**config.mk**
```make
export PLATFORM = ihp-sg13g2
export DESIGN_NAME = rvfi_retire_packer
export DESIGN_NICKNAME = d
export VERILOG_FILES = /design/src/rtl/rvfi_pkg.sv /design/src/rtl/rvfi_pack_buf.sv /design/src/rtl/rvfi_retire_packer.sv
export SDC_FILE = /design/constraint.sdc
export NUM_CORES = 2
export LEC_CHECK = 0
export ABC_CLOCK_PERIOD_IN_PS = 1670
export BUFFER_PORTS_ARGS = -buffer_cell sg13g2_buf_1
export CELL_PAD_IN_SITES_DETAIL_PLACEMENT = 1
export CELL_PAD_IN_SITES_GLOBAL_PLACEMENT = 1
export CORE_MARGIN = 20
export CORE_UTILIZATION = 24
export CTS_CLUSTER_SIZE = 7
export DETAILED_ROUTE_END_ITERATION = 8
export GPL_ROUTABILITY_DRIVEN = 0
export PLACE_DENSITY_LB_ADDON = 0.05
export SYNTH_ARGS = -nofsm -noshare
export SYNTH_HDL_FRONTEND = slang
export SYNTH_SLANG_ARGS = --single-unit
export TNS_END_PERCENT = 20
```
**constraint.sdc**
```tcl
create_clock -name clock -period 1.67 [get_ports clock]
set_clock_uncertainty 0.05 [all_clocks]
set_input_delay 0.2505 -clock clock [delete_from_list [all_inputs] [get_ports clock]]
set_output_delay 0.2505 -clock clock [all_outputs]
set_load 0.02 [all_outputs]
```
**src/rtl/rvfi_pkg.sv**
```systemverilog
`default_nettype none
// ============================================================================
// Module      : rvfi_pkg
// Description : Shared types and widths for the RVFI retirement packer.
//               One retirement record (rvfi_rec_t) carries every per-
//               instruction RVFI field except valid and order, which the
//               packer generates itself.
// Revision    : 1.0 - initial release
// ============================================================================
package rvfi_pkg;

    // Record geometry. The packer's XLEN/ILEN parameters must match these.
    localparam int RVFI_XLEN  = 32;
    localparam int RVFI_ILEN  = 32;
    localparam int MASK_W     = RVFI_XLEN / 8;
    localparam int REG_ADDR_W = 5;
    localparam int MODE_W     = 2;
    localparam int IXL_W      = 2;
    localparam int ORDER_W    = 64;
    localparam int IDLE_W     = 8;

    typedef struct packed {
        logic [RVFI_ILEN-1:0]  insn;
        logic                  trap;
        logic                  halt;
        logic                  intr;
        logic [MODE_W-1:0]     mode;
        logic [IXL_W-1:0]      ixl;
        logic [REG_ADDR_W-1:0] rs1_addr;
        logic [REG_ADDR_W-1:0] rs2_addr;
        logic [RVFI_XLEN-1:0]  rs1_rdata;
        logic [RVFI_XLEN-1:0]  rs2_rdata;
        logic [REG_ADDR_W-1:0] rd_addr;
        logic [RVFI_XLEN-1:0]  rd_wdata;
        logic [RVFI_XLEN-1:0]  pc_rdata;
        logic [RVFI_XLEN-1:0]  pc_wdata;
        logic [RVFI_XLEN-1:0]  mem_addr;
        logic [MASK_W-1:0]     mem_rmask;
        logic [MASK_W-1:0]     mem_wmask;
        logic [RVFI_XLEN-1:0]  mem_rdata;
        logic [RVFI_XLEN-1:0]  mem_wdata;
    } rvfi_rec_t;

    // A trap or halt closes the current group early so the checker sees it
    // without waiting for the group to fill.
    function automatic logic rec_flush_trigger(input rvfi_rec_t rec);
        return rec.trap | rec.halt;
    endfunction

endpackage
`default_nettype wire

```
**src/rtl/rvfi_pack_buf.sv**
```systemverilog
`default_nettype none
// ============================================================================
// Module      : rvfi_pack_buf
// Description : Group buffer for the retirement packer: NRET record slots,
//               fill count and idle counter.
// Ports       : clock, reset_n (async active-low)
//               wr_en/wr_rec  - record accepted this cycle
//               emit          - current group leaves this cycle
//               slots         - buffered records, slot 0 oldest
//               count         - number of valid slots (0..NRET)
//               idle_cnt      - cycles without accept/emit while non-empty
// Revision    : 1.0 - initial release
// ============================================================================
module rvfi_pack_buf
    import rvfi_pkg::*;
#(
    parameter int NRET  = 2,
    parameter int CNT_W = $clog2(NRET + 1)
) (
    input  wire logic              clock,
    input  wire logic              reset_n,
    input  wire logic              wr_en,
    input  wire rvfi_rec_t         wr_rec,
    input  wire logic              emit,
    output rvfi_rec_t              slots [NRET],
    output logic [CNT_W-1:0]       count,
    output logic [IDLE_W-1:0]      idle_cnt
);

    rvfi_rec_t          r_slots [NRET];
    logic [CNT_W-1:0]   r_count;
    logic [IDLE_W-1:0]  r_idle;

    // Slot payload needs no reset: only slots below count are ever observed.
    // On an emit edge the group is leaving, so a new record restarts at slot 0.
    for (genvar s = 0; s < NRET; s++) begin : g_slot
        always_ff @(posedge clock) begin
            if (wr_en && (emit ? (s == 0) : (r_count == CNT_W'(s)))) begin
                r_slots[s] <= wr_rec;
            end
        end
    end

    always_ff @(posedge clock or negedge reset_n) begin
        if (!reset_n) begin
            r_count <= '0;
            r_idle  <= '0;
        end else begin
            if (emit) begin
                r_count <= wr_en ? CNT_W'(1) : '0;
            end else if (wr_en) begin
                r_count <= r_count + 1'b1;
            end

            if (wr_en || emit) begin
                r_idle <= '0;
            end else if ((r_count != '0) && (r_idle != '1)) begin
                r_idle <= r_idle + 1'b1;
            end
        end
    end

    assign slots    = r_slots;
    assign count    = r_count;
    assign idle_cnt = r_idle;

endmodule
`default_nettype wire

```
**src/rtl/rvfi_retire_packer.sv**
```systemverilog
`default_nettype none
// ============================================================================
// Module      : rvfi_retire_packer
// Description : Packs a single-record retirement stream into NRET-lane RVFI
//               outputs. Groups leave when full, after FLUSH_CYCLES idle
//               cycles, or as soon as the newest record traps or halts.
//               Each lane carries order = running count of retired records.
// Ports       : clock, reset_n (async active-low)
//               in_valid/in_ready/in_rec - retirement record handshake
//               rvfi_*                   - registered NRET-lane RVFI bundle,
//                                          lane i at [i*W +: W]
//               halted                   - sticky, a halt record was emitted
// Revision    : 1.0 - initial release
// ============================================================================
module rvfi_retire_packer
    import rvfi_pkg::*;
#(
    parameter int NRET         = 2,
    parameter int XLEN         = RVFI_XLEN,
    parameter int ILEN         = RVFI_ILEN,
    parameter int FLUSH_CYCLES = 4
) (
    input  wire logic                     clock,
    input  wire logic                     reset_n,
    input  wire logic                     in_valid,
    output logic                          in_ready,
    input  wire rvfi_rec_t                in_rec,
    output logic [NRET-1:0]               rvfi_valid,
    output logic [NRET*ORDER_W-1:0]       rvfi_order,
    output logic [NRET*ILEN-1:0]          rvfi_insn,
    output logic [NRET-1:0]               rvfi_trap,
    output logic [NRET-1:0]               rvfi_halt,
    output logic [NRET-1:0]               rvfi_intr,
    output logic [NRET*MODE_W-1:0]        rvfi_mode,
    output logic [NRET*IXL_W-1:0]         rvfi_ixl,
    output logic [NRET*REG_ADDR_W-1:0]    rvfi_rs1_addr,
    output logic [NRET*REG_ADDR_W-1:0]    rvfi_rs2_addr,
    output logic [NRET*XLEN-1:0]          rvfi_rs1_rdata,
    output logic [NRET*XLEN-1:0]          rvfi_rs2_rdata,
    output logic [NRET*REG_ADDR_W-1:0]    rvfi_rd_addr,
    output logic [NRET*XLEN-1:0]          rvfi_rd_wdata,
    output logic [NRET*XLEN-1:0]          rvfi_pc_rdata,
    output logic [NRET*XLEN-1:0]          rvfi_pc_wdata,
    output logic [NRET*XLEN-1:0]          rvfi_mem_addr,
    output logic [NRET*(XLEN/8)-1:0]      rvfi_mem_rmask,
    output logic [NRET*(XLEN/8)-1:0]      rvfi_mem_wmask,
    output logic [NRET*XLEN-1:0]          rvfi_mem_rdata,
    output logic [NRET*XLEN-1:0]          rvfi_mem_wdata,
    output logic                          halted
);

    localparam int CNT_W = $clog2(NRET + 1);

    rvfi_rec_t          w_slots [NRET];
    logic [CNT_W-1:0]   w_count;
    logic [IDLE_W-1:0]  w_idle;
    logic               w_accept;
    logic               w_emit;
    logic               w_last_flush;
    logic               w_emit_halt;

    rvfi_rec_t          r_lane_rec   [NRET];
    logic [ORDER_W-1:0] r_lane_order [NRET];
    logic [NRET-1:0]    r_valid;
    logic [ORDER_W-1:0] r_order_base;
    logic               r_halted;
    logic               r_halt_pending;

    // Once a halt is buffered nothing more may enter: the halt must be the
    // final record the checker ever sees.
    assign in_ready = !r_halted && !r_halt_pending;
    assign w_accept = in_valid && in_ready;

    rvfi_pack_buf #(
        .NRET   (NRET),
        .CNT_W  (CNT_W)
    ) u_buf (
        .clock    (clock),
        .reset_n  (reset_n),
        .wr_en    (w_accept),
        .wr_rec   (in_rec),
        .emit     (w_emit),
        .slots    (w_slots),
        .count    (w_count),
        .idle_cnt (w_idle)
    );

    always_comb begin
        w_last_flush = 1'b0;
        w_emit_halt  = 1'b0;
        for (int i = 0; i < NRET; i++) begin
            if (CNT_W'(i + 1) == w_count) begin
                w_last_flush = rec_flush_trigger(w_slots[i]);
            end
            if (CNT_W'(i) < w_count) begin
                w_emit_halt = w_emit_halt | w_slots[i].halt;
            end
        end
    end

    // A full buffer always emits, which is what lets an accept land on the
    // same edge without stalling the hart.
    assign w_emit = (w_count == CNT_W'(NRET)) ||
                    ((w_count != '0) &&
                     ((int'(w_idle) >= FLUSH_CYCLES) || w_last_flush));

    always_ff @(posedge clock or negedge reset_n) begin
        if (!reset_n) begin
            r_valid        <= '0;
            r_order_base   <= '0;
            r_halted       <= 1'b0;
            r_halt_pending <= 1'b0;
            for (int i = 0; i < NRET; i++) begin
                r_lane_rec[i]   <= '0;
                r_lane_order[i] <= '0;
            end
        end else begin
            r_valid <= '0;
            if (w_emit) begin
                for (int i = 0; i < NRET; i++) begin
                    if (CNT_W'(i) < w_count) begin
                        r_valid[i]      <= 1'b1;
                        r_lane_rec[i]   <= w_slots[i];
                        r_lane_order[i] <= r_order_base + ORDER_W'(i);
                    end else begin
                        r_lane_rec[i]   <= '0;
                        r_lane_order[i] <= '0;
                    end
                end
                r_order_base <= r_order_base + ORDER_W'(w_count);
                if (w_emit_halt) begin
                    r_halted       <= 1'b1;
                    r_halt_pending <= 1'b0;
                end
            end
            if (w_accept && in_rec.halt) begin
                r_halt_pending <= 1'b1;
            end
        end
    end

    assign rvfi_valid = r_valid;
    assign halted     = r_halted;

    for (genvar l = 0; l < NRET; l++) begin : g_lane
        assign rvfi_order    [l*ORDER_W    +: ORDER_W]    = r_lane_order[l];
        assign rvfi_insn     [l*ILEN       +: ILEN]       = r_lane_rec[l].insn;
        assign rvfi_trap     [l]                          = r_lane_rec[l].trap;
        assign rvfi_halt     [l]                          = r_lane_rec[l].halt;
        assign rvfi_intr     [l]                          = r_lane_rec[l].intr;
        assign rvfi_mode     [l*MODE_W     +: MODE_W]     = r_lane_rec[l].mode;
        assign rvfi_ixl      [l*IXL_W      +: IXL_W]      = r_lane_rec[l].ixl;
        assign rvfi_rs1_addr [l*REG_ADDR_W +: REG_ADDR_W] = r_lane_rec[l].rs1_addr;
        assign rvfi_rs2_addr [l*REG_ADDR_W +: REG_ADDR_W] = r_lane_rec[l].rs2_addr;
        assign rvfi_rs1_rdata[l*XLEN       +: XLEN]       = r_lane_rec[l].rs1_rdata;
        assign rvfi_rs2_rdata[l*XLEN       +: XLEN]       = r_lane_rec[l].rs2_rdata;
        assign rvfi_rd_addr  [l*REG_ADDR_W +: REG_ADDR_W] = r_lane_rec[l].rd_addr;
        assign rvfi_rd_wdata [l*XLEN       +: XLEN]       = r_lane_rec[l].rd_wdata;
        assign rvfi_pc_rdata [l*XLEN       +: XLEN]       = r_lane_rec[l].pc_rdata;
        assign rvfi_pc_wdata [l*XLEN       +: XLEN]       = r_lane_rec[l].pc_wdata;
        assign rvfi_mem_addr [l*XLEN       +: XLEN]       = r_lane_rec[l].mem_addr;
        assign rvfi_mem_rmask[l*(XLEN/8)   +: XLEN/8]     = r_lane_rec[l].mem_rmask;
        assign rvfi_mem_wmask[l*(XLEN/8)   +: XLEN/8]     = r_lane_rec[l].mem_wmask;
        assign rvfi_mem_rdata[l*XLEN       +: XLEN]       = r_lane_rec[l].mem_rdata;
        assign rvfi_mem_wdata[l*XLEN       +: XLEN]       = r_lane_rec[l].mem_wdata;
    end

endmodule
`default_nettype wire

```
* Word level (Yosys, flattened, before mapping)
Cells that the tools add are included.
** Operators by class
- $add $sub $neg :: 4
- Magnitude comparators :: 3
- Equal/unequal tests :: 5
- Mux-type cells :: 21
- Bitwise operators :: 3
- Reductions and logical operators :: 20
** Operators by type and width (count)
- two-way mux 318 bit :: 2
- two-way mux 64 bit :: 2
- adder 64 x 1 -> 64 bit (second input constant) :: 1
- adder 64 x 2 -> 64 bit :: 1
- two-way mux 8 bit :: 2
- two-way mux 1 bit :: 12
- nonzero test 2 bit :: 5
- adder 8 x 1 -> 8 bit (second input constant) :: 1
- greater-or-equal comparator 8 x 3 -> 1 bit (second input constant) :: 1
- != test 8 bit (second input constant) :: 1
- logical AND 1 bit :: 7
- two-way mux 2 bit :: 3
- < comparator 1 x 2 -> 1 bit (first input constant) :: 2
- AND reduction 2 bit :: 2
- logical OR 1 bit :: 3
- bitwise OR 1 bit :: 3
- adder 2 x 1 -> 2 bit (second input constant) :: 1
- equality test 1 x 2 -> 1 bit (first input constant) :: 1
- equality test 2 x 1 -> 1 bit (second input constant) :: 1
- equality test 2 bit (first input constant) :: 1
- equality test 2 bit (second input constant) :: 1
- zero test 1 bit :: 2
- zero test 2 bit :: 1
** Storage, ports and cells
- Flip-flop bits (word level) :: 1478
- Input port bits :: 321
- Output and inout port bits :: 768
- Logic and storage cells :: 140

* Depth between registers and ports, before layout
- Depth after elaboration :: 8
- Gate-level depth with buffers :: 12
- Depth with buffers taken out :: 8

* By module
From an unflattened synthesis, not the netlist that was laid out.
** Unflattened totals
- Cell total of the unflattened synthesis :: 4034
- Area total of the unflattened synthesis :: 105570.8 µm²
** By module, submodules not included
- rvfi_retire_packer :: instances 1, cells an instance 2631, area each 60900.2 µm², sequential area each 40758.7 µm²
- rvfi_pack_buf :: instances 1, cells an instance 1403, area each 44670.5 µm², sequential area each 31646.8 µm²

* Least setup slack after synthesis
Ideal clock, no wire load.
- Path type :: reg2reg
- Start :: reg r_order_base[10]
- End :: reg r_lane_order (netlist bit rvfi_order[99])
- Setup time :: 123 ps
- Data arrival time :: 1291 ps
- Required time :: 1497 ps
- Setup slack :: 205 ps
- Stages on the path, launching flop included :: 9
- Buffers on the path :: 2
- Clock period less this slack :: 1465 ps
- Cells stage by stage :: dfrbpq_1 buf_16 nand4_1 nor4_2 buf_8 nand4_1 nor4_2 xnor2_1 o21ai_1
** On the way
- Longest elaborated chain between the ends :: 2
** RTL lines
- start: declaration :: line rvfi_retire_packer.sv:65 : logic [ORDER_W-1:0] r_order_base;
- start signal: assignment :: line rvfi_retire_packer.sv:130 : r_order_base <= r_order_base + ORDER_W'(w_count);
- adder 64 x 1 -> 64 bit :: line rvfi_retire_packer.sv:124 : r_lane_order[i] <= r_order_base + ORDER_W'(i);
- two-way mux 64 bit :: line rvfi_retire_packer.sv:121 : if (CNT_W'(i) < w_count) begin
- end signal: indexed assignment :: line rvfi_retire_packer.sv:124
- end: declaration :: line rvfi_retire_packer.sv:63 : logic [ORDER_W-1:0] r_lane_order [NRET];
No other way between the ends.
A chain may end at the register's enable or synchronous reset.

* Worst setup path after layout
- Start :: reg r_order_base[22]
- End :: reg r_lane_order (netlist bit rvfi_order[103])
The elaborated chain is that of the path after synthesis.

==> results.tsv <==
metric	value	unit
run status	finished, violations left	
failing checks	fanout limit	
Remaining DRCs	0	
placed inst area	0.123	mm^2
period utilisation layout	99.6	%
Clock H-tree levels	5	
top-area cell type share of the netlist area	68.0	%
post-route minimum period	1.66	ns
static leakage	19300	nW
CTS Sinks	1478	
clock root buffer	buf_16	
# Max-Cap Violations	0	
sequential area share after synthesis	68.0	%
synth warn	1	
die height	706	um
ys flop type	dfrbpq_1	
Post-DP HPWL	265000	um
ratio of cells with drive above 1 in the final layout	10.3	%
Worst Setup End Kind	register	
Final nets	7101	
die area	0.499	mm^2
Gate Count Post-Synth	4022	
RSZ-0062 raised after global routing	true	
fin cells	6793	
GRT overflow	0	
total track usage	8.18	%
pwr/cell area	943	mW/mm^2
max-fanout violation count	1	
worst vdd ir	16.1	mV
first-pass GRT wire length	442000	um
WL per Instance	47.6	um
syn_area_per_cell	26.5	um^2
wire length on Metal2	163000	um
HP Class	in2reg	
Via density	5.70	
clk buf depth	4	
Rel. slew slack	87.0	%
mapped cell area	0.107	mm^2
via count	38689	
core area	0.440	mm^2
Post-Place Cells	6177	
Die Wd	706	um
critical path class	reg2reg	
Starting DRT DRC Count	1294	
most frequent cells in the layout	1492 x buf_1, 1466 x dfrbpq_1, 1009 x mux2_1	
final number of hold-violating endpoints	0	
largest net degree at the start of global routing	17	
initial antenna violation count	23	
worst hold start	in_valid	
Tapcell Cnt	0	
clock slew at reported path FFs	0.02	ns
I/O Buffers	1088	
Initial Utilization	24.2	%
number of CTS-inserted buffers	261	
#FFs+latches synth	1478	
maximum fanout along the worst path	4	
Synth area leader	dfrbpq_1	
Slew Viols, Final	0	
Routed Antenna Nets	0	
Worst setup SP type	register	
WL Metal4	1820	um
First-pass DRT Iterations	4	
I/O pins	1089	
P&R area growth vs syn	32.6	%
clock latency on the worst-skew pair	0.46	ns
worst r2r src	r_order_base[22]	
Fmax	601	MHz
cells taking the most area after synthesis	dfrbpq_1 68%, mux2_1 17%, a22oi_1 3.5%, inv_1 1.8%, buf_8 1.6%	
Rows	175	
Metal3 WL	158000	um
Slew @ Worst Pin	0.326	ns
vias in the first global route	45126	
Worst Path Required	1.95	ns
Unique masters post-synth	41	
design area	0.141	mm^2
setup violators final	0	
final wirelength	323000	um
TritonCTS clock tree	done	
commonest non-fill, non-tap cell in the layout	buf_1	
worst path arrival time	1.95	ns
Setup crit start	r_order_base[22]	
[layout make-up]
class	count	area, um^2
antenna	1	5.44
clock buffer	274	12400
clock inverter	1	5.44
fill	29254	299000
inverter	355	1950
multi-input combinational	1877	27800
sequential	1478	72400
tie	636	4620
timing repair buffer	2171	22000
[report_power, final]
part | switching (mW) | total, mW | internal (mW)
logic | 12.3 | 23.5 | 11.3
clock network | 11.9 | 35.7 | 23.8
registers | 6.36 | 74.0 | 67.6
total | 30.5 | 133 | 103
[critical path, cell delays in order, from the launching register on]
cell and delay [ns]:
dfrbpq_1 0.21, nand4_1 0.13, buf_2 0.12, nor4_2 0.24
nand4_1 0.16, buf_2 0.12, nor4_2 0.24, buf_2 0.14
xnor2_1 0.06, o21ai_1 0.08
[through the flow]
step	util [%]	total power, mW	hold slack (ns)	worst slack [ns]	TNS, ns
after floorplan	-	86.0	0.220	0.205	0
after global placement	27.9	98.1	0.227	-0.126	-0.671
after detailed placement	27.9	98.2	0.227	-0.106	-1.03
after CTS	31.9	135	0.0512	-0.0128	-0.0306
after global routing	32.1	139	0.0210	-0.0705	-0.686
final	32.1	133	0.148	0.00645	0
[state kept, by name, indices dropped and copies added, names as in the netlist, 8 cells and up]
register	count
r_order_base	64
rvfi_insn	64
rvfi_mem_addr	64
rvfi_mem_rdata	64
rvfi_mem_rmask	8
rvfi_mem_wdata	64
rvfi_mem_wmask	8
rvfi_order	128
rvfi_pc_rdata	64
rvfi_pc_wdata	64
rvfi_rd_addr	10
rvfi_rd_wdata	64
rvfi_rs1_addr	10
rvfi_rs1_rdata	64
rvfi_rs2_addr	10
rvfi_rs2_rdata	64
u_buf.idle_cnt	8
u_buf.slots	636
[cell families (layout without fill, tap and decap cells)]
group           Yosys count  count (layout)  share of synthesized area, %
mux                    1010            1010                          17.2
other cells               1             637                       0.00681
compound gates          406             406                          4.04
xor+xnor                129             129                          1.76
simple gates            332             332                          2.98
buf+inv                 666            2801                          6.05
flops                  1478            1478                          68.0
[repair_timing]
action	CTS	global route
endpoints found under the setup margin	34	398
hold buffers	318	0
hold endpoints to repair	637	0
setup buffers	4	19
resized for setup	8	70
pin swaps	2	20
[path summary, 6_finish.rpt]
check,endpoint,depth (start not counted),slack [ns]
min in group asynchronous,rvfi_mem_wdata[54],3,0.26
worst max-delay path,rvfi_order[103],9,0.006
worst min register to register,rvfi_order[105],2,0.23
max in group asynchronous,rvfi_mem_rdata[8],5,0.75
worst min-delay path,u_buf.count[1],5,0.15
worst max register to register,rvfi_order[103],9,0.006
[Yosys cell counts, types with 5 or more instances]
library cell / count
a22oi_1: 340
o21ai_1: 54
nor4_2: 16
nand3_1: 29
and4_1: 10
and3_1: 6
nor3_1: 23
xor2_1: 52
buf_4: 60
mux2_1: 1009
buf_2: 121
dfrbpq_1: 1478
nand2_2: 5
or2_1: 5
nand2b_1: 5
nor4_1: 11
nand2_1: 105
buf_16: 10
nor2_1: 50
inv_1: 353
buf_8: 74
buf_1: 46
nand4_1: 41
xnor2_1: 77
a21oi_1: 8
and2_1: 10
[routing by layer]
metal / part of all wire, % / GRT usage, %
Metal5: 0.046 / 0
Metal4: 0.56 / 0.0382
Metal3: 49 / 14.6
Metal2: 50 / 18.4
(Power assumes the default switching activity.)
